--- src/rtl/wait_arb_if.sv ---
// Bundle of requester-side and WAIT-timer-side signals for wait_arb.
// slave is the arbiter's view; master is the requesters/timer environment.
interface wait_arb_if #(
  parameter int DW = 8
);
  logic [3:0]      req;
  logic [4*DW-1:0] dur;
  logic [3:0]      grant;
  logic [3:0]      done;
  logic            busy;
  logic [DW-1:0]   wt_din;
  logic            wt_start;
  logic            wt_busy;

  modport master (
    output req, dur, wt_busy,
    input  grant, done, busy, wt_din, wt_start
  );

  modport slave (
    input  req, dur, wt_busy,
    output grant, done, busy, wt_din, wt_start
  );
endinterface

--- src/rtl/wait_arb.sv ---
// Round-robin arbiter handing a single shared WAIT timer to one of four requesters.
// Includes a lost-start watchdog when the timer never reports busy.
module wait_arb #(
  parameter int DW = 8
) (
  input logic       clk,
  input logic       rst,
  wait_arb_if.slave bus
);

  typedef enum logic [2:0] {IDLE, ISSUE, ARM, RUN, DONE} state_t;

  state_t        state_q, state_d;
  logic [3:0]    grant_q, grant_d;
  logic [3:0]    done_q, done_d;
  logic          wt_start_q, wt_start_d;
  logic [DW-1:0] wt_din_q, wt_din_d;
  logic [1:0]    last_q, last_d;
  logic [1:0]    win_q, win_d;
  logic          arm_q, arm_d;

  logic [1:0]    pick;
  logic          pick_vld;
  logic [DW-1:0] pick_dur;

  // Search starts one past the previous owner and wraps modulo 4.
  always_comb begin
    pick     = '0;
    pick_vld = 1'b0;
    for (int unsigned k = 0; k < 4; k++) begin
      if (!pick_vld && bus.req[last_q + 2'(k + 1)]) begin
        pick     = last_q + 2'(k + 1);
        pick_vld = 1'b1;
      end
    end
    pick_dur = bus.dur[DW*pick +: DW];
  end

  always_comb begin
    state_d    = state_q;
    grant_d    = grant_q;
    done_d     = '0;
    wt_start_d = 1'b0;
    wt_din_d   = wt_din_q;
    last_d     = last_q;
    win_d      = win_q;
    arm_d      = arm_q;
    case (state_q)
      IDLE: begin
        grant_d = '0;
        if (pick_vld) begin
          grant_d    = 4'(1) << pick;
          win_d      = pick;
          wt_din_d   = pick_dur;
          // Start pulse is registered so it coincides with the ISSUE cycle.
          wt_start_d = (pick_dur != '0);
          state_d    = ISSUE;
        end
      end
      ISSUE: begin
        arm_d = 1'b0;
        if (wt_din_q != '0) begin
          state_d = ARM;
        end else begin
          state_d = DONE;
          done_d  = 4'(1) << win_q;
        end
      end
      ARM: begin
        if (bus.wt_busy) begin
          state_d = RUN;
        end else if (arm_q) begin
          state_d = DONE;
          done_d  = 4'(1) << win_q;
        end else begin
          arm_d = 1'b1;
        end
      end
      RUN: begin
        if (!bus.wt_busy) begin
          state_d = DONE;
          done_d  = 4'(1) << win_q;
        end
      end
      DONE: begin
        last_d  = win_q;
        grant_d = '0;
        state_d = IDLE;
      end
      default: begin
        state_d = IDLE;
        grant_d = '0;
      end
    endcase
  end

  always_ff @(posedge clk or negedge rst) begin
    if (!rst) begin
      state_q    <= IDLE;
      grant_q    <= '0;
      done_q     <= '0;
      wt_start_q <= 1'b0;
      wt_din_q   <= '0;
      last_q     <= 2'd3;
      win_q      <= '0;
      arm_q      <= 1'b0;
    end else begin
      state_q    <= state_d;
      grant_q    <= grant_d;
      done_q     <= done_d;
      wt_start_q <= wt_start_d;
      wt_din_q   <= wt_din_d;
      last_q     <= last_d;
      win_q      <= win_d;
      arm_q      <= arm_d;
    end
  end

  assign bus.grant    = grant_q;
  assign bus.done     = done_q;
  assign bus.wt_start = wt_start_q;
  assign bus.wt_din   = wt_din_q;
  assign bus.busy     = (state_q != IDLE);

endmodule

--- src/flat_wrapper.sv ---
// flat-port wrapper written by rule: the top's interface ports become plain ports
module wait_arb_flat 
#(
  parameter int DW = 8
)
  (clk, rst, bus_req, bus_dur, bus_wt_busy, bus_grant, bus_done, bus_busy, bus_wt_din, bus_wt_start);
  wait_arb_if #(.DW(DW)) bus_i ();
  input logic clk;
  input logic rst;
  input wire logic [$bits(bus_i.req)-1:0] bus_req;
  input wire logic [$bits(bus_i.dur)-1:0] bus_dur;
  input wire logic [$bits(bus_i.wt_busy)-1:0] bus_wt_busy;
  output wire logic [$bits(bus_i.grant)-1:0] bus_grant;
  output wire logic [$bits(bus_i.done)-1:0] bus_done;
  output wire logic [$bits(bus_i.busy)-1:0] bus_busy;
  output wire logic [$bits(bus_i.wt_din)-1:0] bus_wt_din;
  output wire logic [$bits(bus_i.wt_start)-1:0] bus_wt_start;
  assign bus_i.req = bus_req;
  assign bus_i.dur = bus_dur;
  assign bus_i.wt_busy = bus_wt_busy;
  assign bus_grant = bus_i.grant;
  assign bus_done = bus_i.done;
  assign bus_busy = bus_i.busy;
  assign bus_wt_din = bus_i.wt_din;
  assign bus_wt_start = bus_i.wt_start;
  wait_arb #(.DW(DW)) u_core (.clk(clk), .rst(rst), .bus(bus_i));
endmodule
--- config.mk ---
export PLATFORM = ihp-sg13g2
export DESIGN_NAME = wait_arb_flat
export DESIGN_NICKNAME = d
export VERILOG_FILES = /design/src/rtl/wait_arb_if.sv /design/src/rtl/wait_arb.sv /design/src/flat_wrapper.sv
export SDC_FILE = /design/constraint.sdc
export NUM_CORES = 1
export LEC_CHECK = 0
export BUFFER_PORTS_ARGS = -buffer_cell sg13g2_buf_2
export CAP_MARGIN = 40
export CORE_ASPECT_RATIO = 1.25
export CORE_MARGIN = 18
export CORE_UTILIZATION = 41
export DETAILED_ROUTE_END_ITERATION = 6
export GPL_ROUTABILITY_DRIVEN = 0
export PLACE_DENSITY = 0.78
export RECOVER_POWER = 100
export SLEW_MARGIN = 20
export SYNTH_ARGS = -nofsm -noshare
export SYNTH_HDL_FRONTEND = slang
export SYNTH_SLANG_ARGS = --single-unit
--- constraint.sdc ---
create_clock -name clk -period 1.8 [get_ports clk]
set_input_delay 0.36 -clock clk [delete_from_list [all_inputs] [get_ports clk]]
set_output_delay 0.36 -clock clk [all_outputs]
set_load 0.01 [all_outputs]
# Word-level counts from Yosys, hierarchy flattened
# Cells that the tools add are included.
# op_classes
n_reduce_logical	15
muxes	33
n_eq_ne	8
n_addsub	3
shift	3
magnitude_cmp	4
# op_table
cell	n
variable part select 32 x 6 -> 8 bit	1
two-way mux 4 bit	5
nonzero test 8 bit	2
two-way mux 3 bit	5
less-than comparator 2 x 3 -> 1 bit, second input constant	4
case mux 3 bit (4 select lines)	1
case mux 4 bit (3 select lines)	1
two-way mux 1 bit	11
binary-select mux 1 bit (select 2 bit)	4
two-way mux 2 bit	4
case mux 4 bit (2 select lines)	1
left shift 1 x 2 -> 4 bit, first input constant	2
== test 3 x 2 -> 1 bit, second input constant	2
adder 2 bit, second input constant	2
!= test 2 bit, second input constant	2
AND reduction 2 bit	2
== test 3 x 1 -> 1 bit, second input constant	1
== test 3 bit, second input constant	1
logical AND 1 bit	3
logical NOT 1 bit	3
logical NOT 3 bit	1
!= test 3 x 2 -> 1 bit, second input constant	1
AND reduction 3 bit	1
nonzero test 3 bit	1
other kinds (5)	5
# word_totals
output_inout_bits	18
regBits	25
elab_cells	74

# Depth between registers and ports, before layout
# Gate-level depths: netlist of run 1.
# logic_depth
ltp_word	17
mapped_depth	7
mapped_depth_nobuf	6

# Worst setup path before layout of run 1
# No wires, ideal clock.
# synth_path
path_type	input port to flip-flop
start	input bus_req[3]
end	register u_core.wt_start_q, in the netlist u_core.bus.wt_start
setup_ps	127
path_slack_ps	368
n_path_buf	1
t_arrival_ps	1304
stages	7
t_required_ps	1673
path_cell_list	nor2b_2 a21oi_1 o21ai_1 buf_8 mux4_1 nor4_2 a21oi_1
# synth_via
elab_chain_cells	16
# synth_lines
element	line_no	source
start: declaration	flat_wrapper.sv:10	input wire logic [$bits(bus_i.req)-1:0] bus_req;
binary-select mux 1 bit (select 2 bit)	wait_arb.sv:31	if (!pick_vld && bus.req[last_q + 2'(k + 1)]) begin
two-way mux 1 bit (implied by the code)	wait_arb.sv:31	
two-way mux 1 bit	wait_arb.sv:31	
logical NOT 1 bit	wait_arb.sv:31	
logical AND 1 bit	wait_arb.sv:31	
two-way mux 1 bit	wait_arb.sv:31	
logical NOT 1 bit	wait_arb.sv:31	
logical AND 1 bit	wait_arb.sv:31	
two-way mux 1 bit	wait_arb.sv:31	
logical NOT 1 bit	wait_arb.sv:31	
logical AND 1 bit	wait_arb.sv:31	
two-way mux 2 bit	wait_arb.sv:31	
variable part select 32 x 6 -> 8 bit	wait_arb.sv:36	pick_dur = bus.dur[DW*pick +: DW];
nonzero test 8 bit	wait_arb.sv:56	wt_start_d = (pick_dur != '0);
two-way mux 1 bit (*)	wait_arb.sv:51	if (pick_vld) begin
two-way mux 1 bit (*)	wait_arb.sv:48	case (state_q)
via u_core.wt_start_d	wait_arb.sv:16	logic wt_start_q, wt_start_d;
end signal: assignment	wait_arb.sv:111	wt_start_q <= wt_start_d;
end: declaration	wait_arb.sv:16	
# Mark *: on every way through the listed nets, which the timed path passes. The rest lies on a longest branch. The select of a mux whose other input is x is not followed.
# A chain may end at the register's enable or synchronous reset.

# Worst setup path after layout of run 1
# layout_path
start	register u_core.last_q[1]
end	register u_core.wt_start_q, in the netlist u_core.bus.wt_start
# layout_via
elab_chain_cells	17
# layout_lines
element	line_no	source
start: declaration	wait_arb.sv:18	logic [1:0] last_q, last_d;
start signal: assignment	wait_arb.sv:113	last_q <= last_d;
adder 2 x 1 -> 2 bit	wait_arb.sv:31, wait_arb.sv:32	
binary-select mux 1 bit (select 2 bit)	wait_arb.sv:31	
two-way mux 1 bit (implied by the code)	wait_arb.sv:31	
two-way mux 1 bit	wait_arb.sv:31	
logical NOT 1 bit	wait_arb.sv:31	
logical AND 1 bit	wait_arb.sv:31	
two-way mux 1 bit	wait_arb.sv:31	
logical NOT 1 bit	wait_arb.sv:31	
[... 2 more ...]	-	
logical NOT 1 bit	wait_arb.sv:31	
logical AND 1 bit	wait_arb.sv:31	
two-way mux 2 bit	wait_arb.sv:31	
variable part select 32 x 6 -> 8 bit	wait_arb.sv:36	
nonzero test 8 bit	wait_arb.sv:56	
two-way mux 1 bit (*)	wait_arb.sv:51	
two-way mux 1 bit (*)	wait_arb.sv:48	
via u_core.wt_start_d	wait_arb.sv:16	
# Marked as above.

==> flow_metrics.py, run 1 <==
metrics = {
    "outcome": {
        "status": "finished, final reports clean",
    },
    "clocking": {
        "numCtsBuffers": 5,
        "htree_levels": 2,
        "clk_pin_slew_ps": 50,
        "cts_buffer_depth": 2,
        "worstSkewPairLatency_ps": 190,
        "cts_hold_buf": 0,
        "cts_post_setup_buffers_inserted": 0,
        "cts_tree": "done",
        "cts_resized": 0,
        "cts.sinks": 25,
        "cts_root_buf": "buf_4",
    },
    "logic_synthesis": {
        "yosysSeqAreaShare_pct": 52.0,
        "synth_top_area_share_pct": 52.0,
        "synth_area_mm2": 0.00235,
        "yosysWarnings": 1,
        "ys_seq_elements": 25,
        "ys_types": 23,
        "syn_nets": 154,
        "synth.area.top_cells": "dfrbpq_1 (52%), mux4_1 (13%), mux2_1 (6.9%)",
        "synth_area_leader_cell": "dfrbpq_1",
        "syn_inst": 115,
        "syn-mean-instance-area_um2": 20.5,
    },
    "detailed_routing": {
        "drc": 0,
        "drt_first_iter_violations": 109,
        "firstDrtPassIters": 4,
        "detail-route-antenna-nets": 0,
        "wirelength_mm": 5.41,
        "viasPerCell": 6.07,
        "vias": 1123,
        "wl_per_cell_um": 29.2,
    },
    "setup_path": {
        "rrSetupSlack_ps": 340,
        "worst_ep_arrival_time_ps": 1530,
        "path_cells": "nand3b_1 > nand3_1 > nand2_1 > mux4_1 > nor4_1 > a21oi_1",
        "slowest_delay_ps": 350,
        "critPathMaxFanout": 8,
        "required_ps": 1870,
        "endpoint_kind": "flip-flop",
        "setup.worst_path.end": "u_core.bus.wt_start",
        "crit_path_top_delay_cell": "mux4_1",
        "reg2reg_depth": 6,
        "start_kind": "flip-flop",
        "cp-startpoint": "u_core.last_q[1]",
        "reg2reg_from": "u_core.last_q[1]",
        "crit_type": "flip-flop to flip-flop",
        "r2r-end": "u_core.bus.wt_start",
    },
    "timing": {
        "fanout_violations": 0,
        "setup_violations": 0,
        "relSlewSlack_pct": 85.4,
        "rsz0062_at_grt": "no",
        "fmax_mhz": 685,
        "min_period_ps": 1460,
        "finClkSkew_ps": 3.32,
        "hold_violations": 0,
        "setup_tns_ps": 0,
        "fin_crit_sh_pct": 81.1,
        "whs_ps": 300,
        "tightestPinTransition_ps": 367,
        "maxSlewViolCount": 0,
    },
    "floorplan": {
        "row_count": 22,
        "die_w_um": 104,
        "dieArea_mm2": 0.0125,
        "fp.dieH_um": 121,
        "nWellTaps": 0,
        "ios": 57,
        "start_util_pct": 42.1,
        "core_area_mm2": 0.00559,
    },
    "placement": {
        "port_buffers": 56,
        "dp_hpwl_mm": 4.59,
    },
    "pwr": {
        "p_leak_nw": 179,
        "ir_worst_vdd_v": 0.00427,
        "power.density_mw_per_mm2": 746,
    },
    "grt": {
        "grt_max_degree": 9,
        "use_metal2_pct": 17.0,
        "grt_pass1_vias": 1164,
        "grt_pass1_wl_mm": 8.24,
        "grt_use_metal3_pct": 8.98,
        "use_metal4_pct": 0.121,
        "busiest_layer": "Metal2",
        "antenna_found_initial": 0,
        "grtUsageTotal_pct": 6.23,
        "overflow": 0,
    },
    "layout": {
        "layout.nets": 223,
        "drive_above_1_share_pct": 24.3,
        "syn_to_final_growth_pct": 24.7,
        "final_cell_mix": "buf_2 (37), buf_1 (29), dfrbpq_1 (25), nor2_1 (14), nand2_1 (10)",
        "final_common_cell": "buf_2",
        "diodes": 0,
    },
    "worst_hold_path": {
        "hp-class": "flip-flop to flip-flop",
    },
    "run": {
        "drv_cap": 0,
    },
}
[registers in the layout, summed over array words and instances (netlist names)]
register             count
u_core.last_q            2
u_core.bus.grant         4
u_core.win_q             2
u_core.arm_q             1
u_core.bus.wt_start      1
u_core.bus.wt_din        8
u_core.bus.done          4
u_core.state_q           3
[power breakdown]
| part | switching (W) | internal, W |
|---|---|---|
| registers | 0.000118 | 0.00107 |
| logic | 0.000368 | 0.000408 |
| clock network | 0.000122 | 0.000108 |
| total | 0.000608 | 0.00158 |
[stage by stage]
step           setup slack (ps)  utilization [%]  total power [W]  cell area (um^2)  instances
2_1_floorplan               368                -          0.00173              2350        115
4_1_cts                     363             53.1          0.00224              2970        185
6_report                    340             52.5          0.00219              2940        185
5_1_grt                     280             52.5          0.00232              2940        185
3_5_place_dp                209             51.6          0.00201              2880        177
3_3_place_gp                269             51.6          0.00197              2880        177
[worst min-delay path by stage]
stage | slack [ps] | to | from | cells past startpoint
6_report | 300 | u_core.bus.done[1] | u_core.win_q[1] | 1
5_1_grt | 310 | u_core.bus.done[1] | u_core.win_q[1] | 1
4_1_cts | 290 | u_core.bus.done[1] | u_core.win_q[1] | 1
3_5_place_dp | 280 | u_core.bus.done[1] | u_core.win_q[1] | 1
3_3_place_gp | 280 | u_core.bus.done[1] | u_core.win_q[1] | 1
2_1_floorplan | 250 | u_core.bus.done[1] | u_core.win_q[1] | 1
[Yosys cell counts, drive strengths merged]
cell	n
nand3	2
mux2	10
dfrbpq	25
mux4	8
a22oi	5
nand2b	4
nor2b	3
nor3	1
and2	3
buf	4
nor4	5
nor2	14
nand2	10
nand3b	1
o21ai	5
or2	1
a21oi	8
inv	6
[cells by family (layout without fill, tap and decap cells)]
kind of cell / Yosys count / count (layout) / synth area share (%)
and+or+nand+nor: 44 / 44 / 16.3
AOI/OAI and AO/OA: 18 / 18 / 7.32
buffers and inverters: 10 / 80 / 3.62
muxes: 18 / 18 / 20.7
DFF: 25 / 25 / 52.0
[worst max-delay path, delay by kind of cell (launching register included)]
| kind | cells | cell delay, ps |
|---|---|---|
| AND/OR/NAND/NOR | 4 | 650 |
| flip-flops | 1 | 260 |
| multiplexers | 1 | 350 |
| AO/OA/AOI/OAI | 1 | 90 |
[final cells by class]
type | instances | area, um^2
clock inverter | 3 | 16.3
timing repair buffer | 66 | 546
clock buffer | 5 | 72.6
sequential | 25 | 1220
inverter | 6 | 32.7
fill | 330 | 2650
multi-input combinational | 80 | 1040
[routing by layer]
metal	wire (um)	part of all wire, %	vias up
Metal2	2870	53	513
Metal4	158	2.9	0
Metal3	2380	44	30
Metal1	-	-	580
Metal5	0	0	-
No activity file was read; power rests on OpenSTA's default activity.
==> inputs of run 2 (changes only) <==
Settings changed: PLACE_DENSITY 0.78 to 0.81.
Clock period 1.8 ns to 1.3 ns, I/O delays scaled along.
==> run 2 against run 1 <==
Against the previous run:
- combinational power is 64% higher
- sequential share of layout area is 2.9 points lower
- worst hold slack worse by 36 ps
- setup slack worse by 310 ps
- utilization is 4.1 points higher
- via count is 2.0% higher
- critical endpoint is now u_core.bus.wt_din[6]
==> flow_metrics.py, run 2 (synthesized netlist as in run 1, its figures left out) <==
metrics = {
    "clocking": {
        "htree_levels": 2,
        "cts.sinks": 25,
        "cts_buffer_depth": 2,
        "numCtsBuffers": 5,
        "cts_tree": "done",
        "worstSkewPairLatency_ps": 200,
        "cts_hold_buf": 0,
        "clk_pin_slew_ps": 50,
        "cts_root_buf": "buf_4",
    },
    "floorplan": {
        "core_area_mm2": 0.00559,
        "start_util_pct": 42.1,
        "ios": 57,
        "row_count": 22,
        "dieArea_mm2": 0.0125,
        "die_w_um": 104,
        "fp.dieH_um": 121,
        "nWellTaps": 0,
    },
    "pwr": {
        "power.density_mw_per_mm2": 1020,
        "ir_worst_vdd_v": 0.00989,
        "internal_power_w": 0.00234,
        "p_leak_nw": 171,
        "seqPwrFrac_pct": 50.8,
        "p_clk_share_pct": 9.8,
        "swShare_pct": 27.3,
        "p_switching_w": 0.000876,
        "combPwrFrac_pct": 39.4,
    },
    "worst_hold_path": {
        "hp-class": "input pin to flip-flop",
        "hold_depth": 3,
    },
    "setup_path": {
        "endpoint_kind": "flip-flop",
        "start_kind": "flip-flop",
        "reg2reg_depth": 9,
        "worst_ep_arrival_time_ps": 1340,
        "crit_type": "flip-flop to flip-flop",
        "required_ps": 1380,
        "critPathMaxFanout": 8,
    },
    "grt": {
        "grt_pass1_vias": 1200,
        "grtUsageTotal_pct": 6.16,
        "grt_pass1_wl_mm": 8.00,
        "grt_max_degree": 9,
        "overflow": 0,
        "antenna_found_initial": 0,
    },
    "detailed_routing": {
        "viasPerCell": 5.61,
        "detail-route-antenna-nets": 0,
        "wl_per_cell_um": 26.3,
        "vias": 1145,
        "firstDrtPassIters": 4,
        "drt_first_iter_violations": 53,
        "wirelength_mm": 5.37,
        "drc": 0,
    },
    "layout": {
        "largest_reg_flops": 8,
        "final_common_cell": "buf_1",
        "final_cell_mix": "buf_1 (41), buf_2 (39), dfrbpq_1 (24), nor2_1 (14), nand2_1 (10)",
        "finalNonFillerCells": 204,
        "diodes": 0,
        "syn_to_final_growth_pct": 34.4,
        "drive_above_1_share_pct": 26.5,
        "layout.nets": 242,
        "nFillCells": 308,
    },
    "timing": {
        "fanout_violations": 0,
        "min_period_ps": 1270,
        "relSlewSlack_pct": 90.5,
        "tightestPinTransition_ps": 237,
        "maxSlewViolCount": 0,
        "fin_crit_sh_pct": 97.4,
        "setup_slack_ps": 34.1,
        "hold_violations": 0,
        "setup_violations": 0,
        "fmax_mhz": 790,
        "finClkSkew_ps": 4.58,
    },
    "run": {
        "drv_cap": 0,
    },
    "placement": {
        "dp_hpwl_mm": 4.46,
        "dp_slack_ps": -62.6,
        "dp.cells": 193,
        "port_buffers": 56,
    },
    "outcome": {
        "status": "finished, final reports clean",
    },
}
## run 2: changes by cell type in the layout (fill, tap and decap cells not counted), sizes merged
cell,delta
buf,+19
## run 2: cell type report
| type | count | area [um^2] | share of cell area [%] |
|---|---|---|---|
| flip-flops and latches | 25 | 1230 | 38.8 |
| multi-input cells | 80 | 1050 | 33.3 |
| repair buffers | 85 | 760 | 24.0 |
| clock buffers | 5 | 72.6 | 2.29 |
| inverters | 6 | 32.7 | 1.03 |
| clock inverters | 3 | 16.3 | 0.516 |
## run 2: power by group through the flow
| stage | registers, W | clock network (W) | logic, W |
|---|---|---|---|
| after detailed placement | 0.00165 | 0 | 0.00126 |
| after CTS | 0.00164 | 0.000323 | 0.00126 |
| after global placement | 0.00164 | 0 | 0.00123 |
| after global routing | 0.00166 | 0.000358 | 0.00137 |
| after floorplan | 0.00165 | 0 | 0.000745 |
| final | 0.00163 | 0.000314 | 0.00127 |
## run 2: critical path: stages (launching register included)
cell	delay, ps
dfrbpq_2	210
buf_2	90
nand3b_1	70
nand3_1	100
nand2_1	70
buf_8	100
mux4_1	250
buf_1	80
buf_1	60
mux2_1	110
## run 2: worst paths after layout
path	slack, ps	to	from
min	260	u_core.state_q[0]	bus_wt_busy
max in group asynchronous	610	u_core.bus.done[2]	rst
min reg2reg	300	u_core.bus.grant[1]	u_core.bus.grant[1]
max	30	u_core.bus.wt_din[6]	u_core.last_q[1]
max reg2reg	30	u_core.bus.wt_din[6]	u_core.last_q[1]
min in group asynchronous	390	u_core.bus.wt_din[4]	rst
## run 2: through the flow
stage / utilization [%] / power [W] / instance area [um^2] / setup TNS (ps) / hold slack (ps)
floorplan: - / 0.00239 / 2350 / -33.7 / 254
global placement: 54.6 / 0.00287 / 3050 / -46.1 / 278
CTS: 56.2 / 0.00322 / 3140 / 0 / 254
finish: 56.6 / 0.00322 / 3160 / 0 / 263
detailed placement: 54.6 / 0.00290 / 3050 / -163 / 291
global route: 56.6 / 0.00339 / 3160 / -51.8 / 259
## run 2: repair_timing
action,in CTS,in global routing
resized for setup,0,6
endpoints found under the setup margin,0,3
setup buffers,0,3
## run 2: metal layers
layer / wire (um) / vias up / GRT usage [%]
Metal4: 81 / 0 / 0
Metal5: 0 / - / 0
Metal3: 2500 / 15 / 9.62
Metal2: 2800 / 512 / 15.9
Metal1: - / 618 / -
==> inputs of run 3 (changes only) <==
Settings changed: CELL_PAD_IN_SITES_DETAIL_PLACEMENT set to 0, CELL_PAD_IN_SITES_GLOBAL_PLACEMENT set to 2, CORE_UTILIZATION 41 to 29, PLACE_DENSITY 0.81 to 0.86.
==> run 3 against run 2 <==
Against the previous run:
- final cell count fell by 1.5%
- combinational power fell by 6%
- clock skew fell by 1.2 ps
- total power fell by 2.8%
- critical path depth fell by 2
- design area fell by 1.5%
- critical endpoint is now u_core.bus.wt_start
- largest cell class unchanged
- highest routed layer unchanged
==> flow_metrics.py, run 3 (synthesized netlist as in run 1, its figures left out) <==
metrics = {
    "outcome": {
        "status": "finished, final reports clean",
    },
    "timing": {
        "relSlewSlack_pct": 91.5,
        "tightestPinTransition_ps": 214,
        "hold_violations": 0,
        "min_period_ps": 1230,
        "fin_crit_sh_pct": 94.4,
        "whs_ps": 260,
        "rsz0062_at_grt": "no",
        "fmax_mhz": 815,
        "setup_tns_ps": 0,
        "setup_violations": 0,
        "fanout_violations": 0,
        "setup_slack_ps": 73.1,
        "finClkSkew_ps": 3.37,
        "maxSlewViolCount": 0,
    },
    "clocking": {
        "cts_tree": "done",
        "cts.sinks": 25,
        "numCtsBuffers": 5,
        "clk_pin_slew_ps": 50,
        "cts_root_buf": "buf_4",
        "cts_hold_buf": 0,
        "worstSkewPairLatency_ps": 190,
        "htree_levels": 2,
        "cts_buffer_depth": 2,
    },
    "setup_path": {
        "start_kind": "flip-flop",
        "crit_type": "flip-flop to flip-flop",
        "critPathMaxFanout": 8,
        "slowest_delay_ps": 250,
        "path_cells": "mux2_1 > a22oi_1 > o21ai_1 > buf_8 > mux4_1 > nor4_2 > a21oi_1",
        "endpoint_kind": "flip-flop",
        "required_ps": 1370,
        "worst_ep_arrival_time_ps": 1300,
        "crit_path_top_delay_cell": "mux4_1",
    },
    "run": {
        "drv_cap": 0,
    },
    "detailed_routing": {
        "drc": 0,
        "viasPerCell": 5.55,
        "wirelength_mm": 5.03,
        "wl_per_cell_um": 25.0,
        "vias": 1116,
        "firstDrtPassIters": 4,
        "drt_first_iter_violations": 57,
        "detail-route-antenna-nets": 0,
    },
    "pwr": {
        "power.density_mw_per_mm2": 1000,
        "p_leak_nw": 309,
        "ir_worst_vdd_v": 0.00565,
        "power.total_w": 0.00313,
    },
    "floorplan": {
        "die_w_um": 117,
        "fp.dieH_um": 137,
        "start_util_pct": 29.9,
        "ios": 57,
        "core_area_mm2": 0.00788,
        "nWellTaps": 0,
        "dieArea_mm2": 0.0159,
        "row_count": 26,
    },
    "grt": {
        "overflow": 0,
        "grtUsageTotal_pct": 4.58,
        "grt_pass1_vias": 1183,
        "grt_pass1_wl_mm": 7.92,
        "grt_max_degree": 9,
        "antenna_found_initial": 0,
    },
    "layout": {
        "diodes": 0,
        "final_cell_mix": "buf_1 (42), buf_2 (37), dfrbpq_1 (24), nor2_1 (14), nand2_1 (10)",
        "drive_above_1_share_pct": 24.9,
        "nFillCells": 526,
        "final_common_cell": "buf_1",
        "largest_reg_flops": 8,
        "layout.nets": 239,
        "syn_to_final_growth_pct": 32.3,
    },
    "placement": {
        "dp_hpwl_mm": 4.35,
        "dp_slack_ps": -58.6,
        "port_buffers": 56,
    },
    "worst_hold_path": {
        "hp-class": "input pin to flip-flop",
    },
}
run 3: worst paths after layout:
check | cells past startpoint | to | from | slack (ps)
min | 3 | u_core.state_q[0] | bus_wt_busy | 260
max | 7 | u_core.bus.wt_start | u_core.last_q[1] | 70
min in group asynchronous | 1 | u_core.win_q[0] | rst | 390
min reg2reg | 1 | u_core.bus.done[1] | u_core.win_q[1] | 290
max reg2reg | 7 | u_core.bus.wt_start | u_core.last_q[1] | 70
max in group asynchronous | 2 | u_core.bus.wt_din[2] | rst | 630
run 3: layer usage:
metal	wire length (um)	part of all wire, %	vias to the layer above	GRT usage (%)
Metal1	-	-	614	-
Metal2	2610	52	487	11.9
Metal3	2380	47	15	7.16
Metal4	46	0.91	0	0
Metal5	0	0	-	0
run 3: final cells by class:
cell class / instances / area [um^2] / share of cell area, %
Inverter: 6 / 32.7 / 1.05
Clock inverter: 3 / 16.3 / 0.524
Timing Repair Buffer: 82 / 711 / 22.8
Multi-Input combinational cell: 80 / 1050 / 33.9
Clock buffer: 5 / 72.6 / 2.33
Sequential cell: 25 / 1230 / 39.4
run 3: metrics by stage:
step / util, % / cells / area [um^2]
after floorplan: - / 115 / 2350
final: 39.5 / 201 / 3110
after global placement: 38.4 / 190 / 3020
after CTS: 39.5 / 198 / 3120
after global routing: 39.5 / 201 / 3110
after detailed placement: 38.4 / 190 / 3020
run 3: power by group:
group	total [W]	internal (W)	switching (W)
Combinational	0.00119	0.000679	0.000507
Clock	0.000310	0.000149	0.000160
Sequential	0.00163	0.00148	0.000150
Total	0.00313	0.00231	0.000818
run 3: worst max-delay path, delay by kind of cell, from the launching register on:
| kind | cells | cell delay (ps) |
|---|---|---|
| compound gates | 3 | 220 |
| buf+inv | 1 | 140 |
| flops | 1 | 220 |
| mux | 2 | 390 |
| simple gates | 1 | 140 |
run 3: what timing repair did:
action / in CTS / in global routing
resized for setup: 1 / 1
setup buffers: 0 / 3
hold endpoints to repair: 0 / 0
endpoints found under the setup margin: 1 / 1
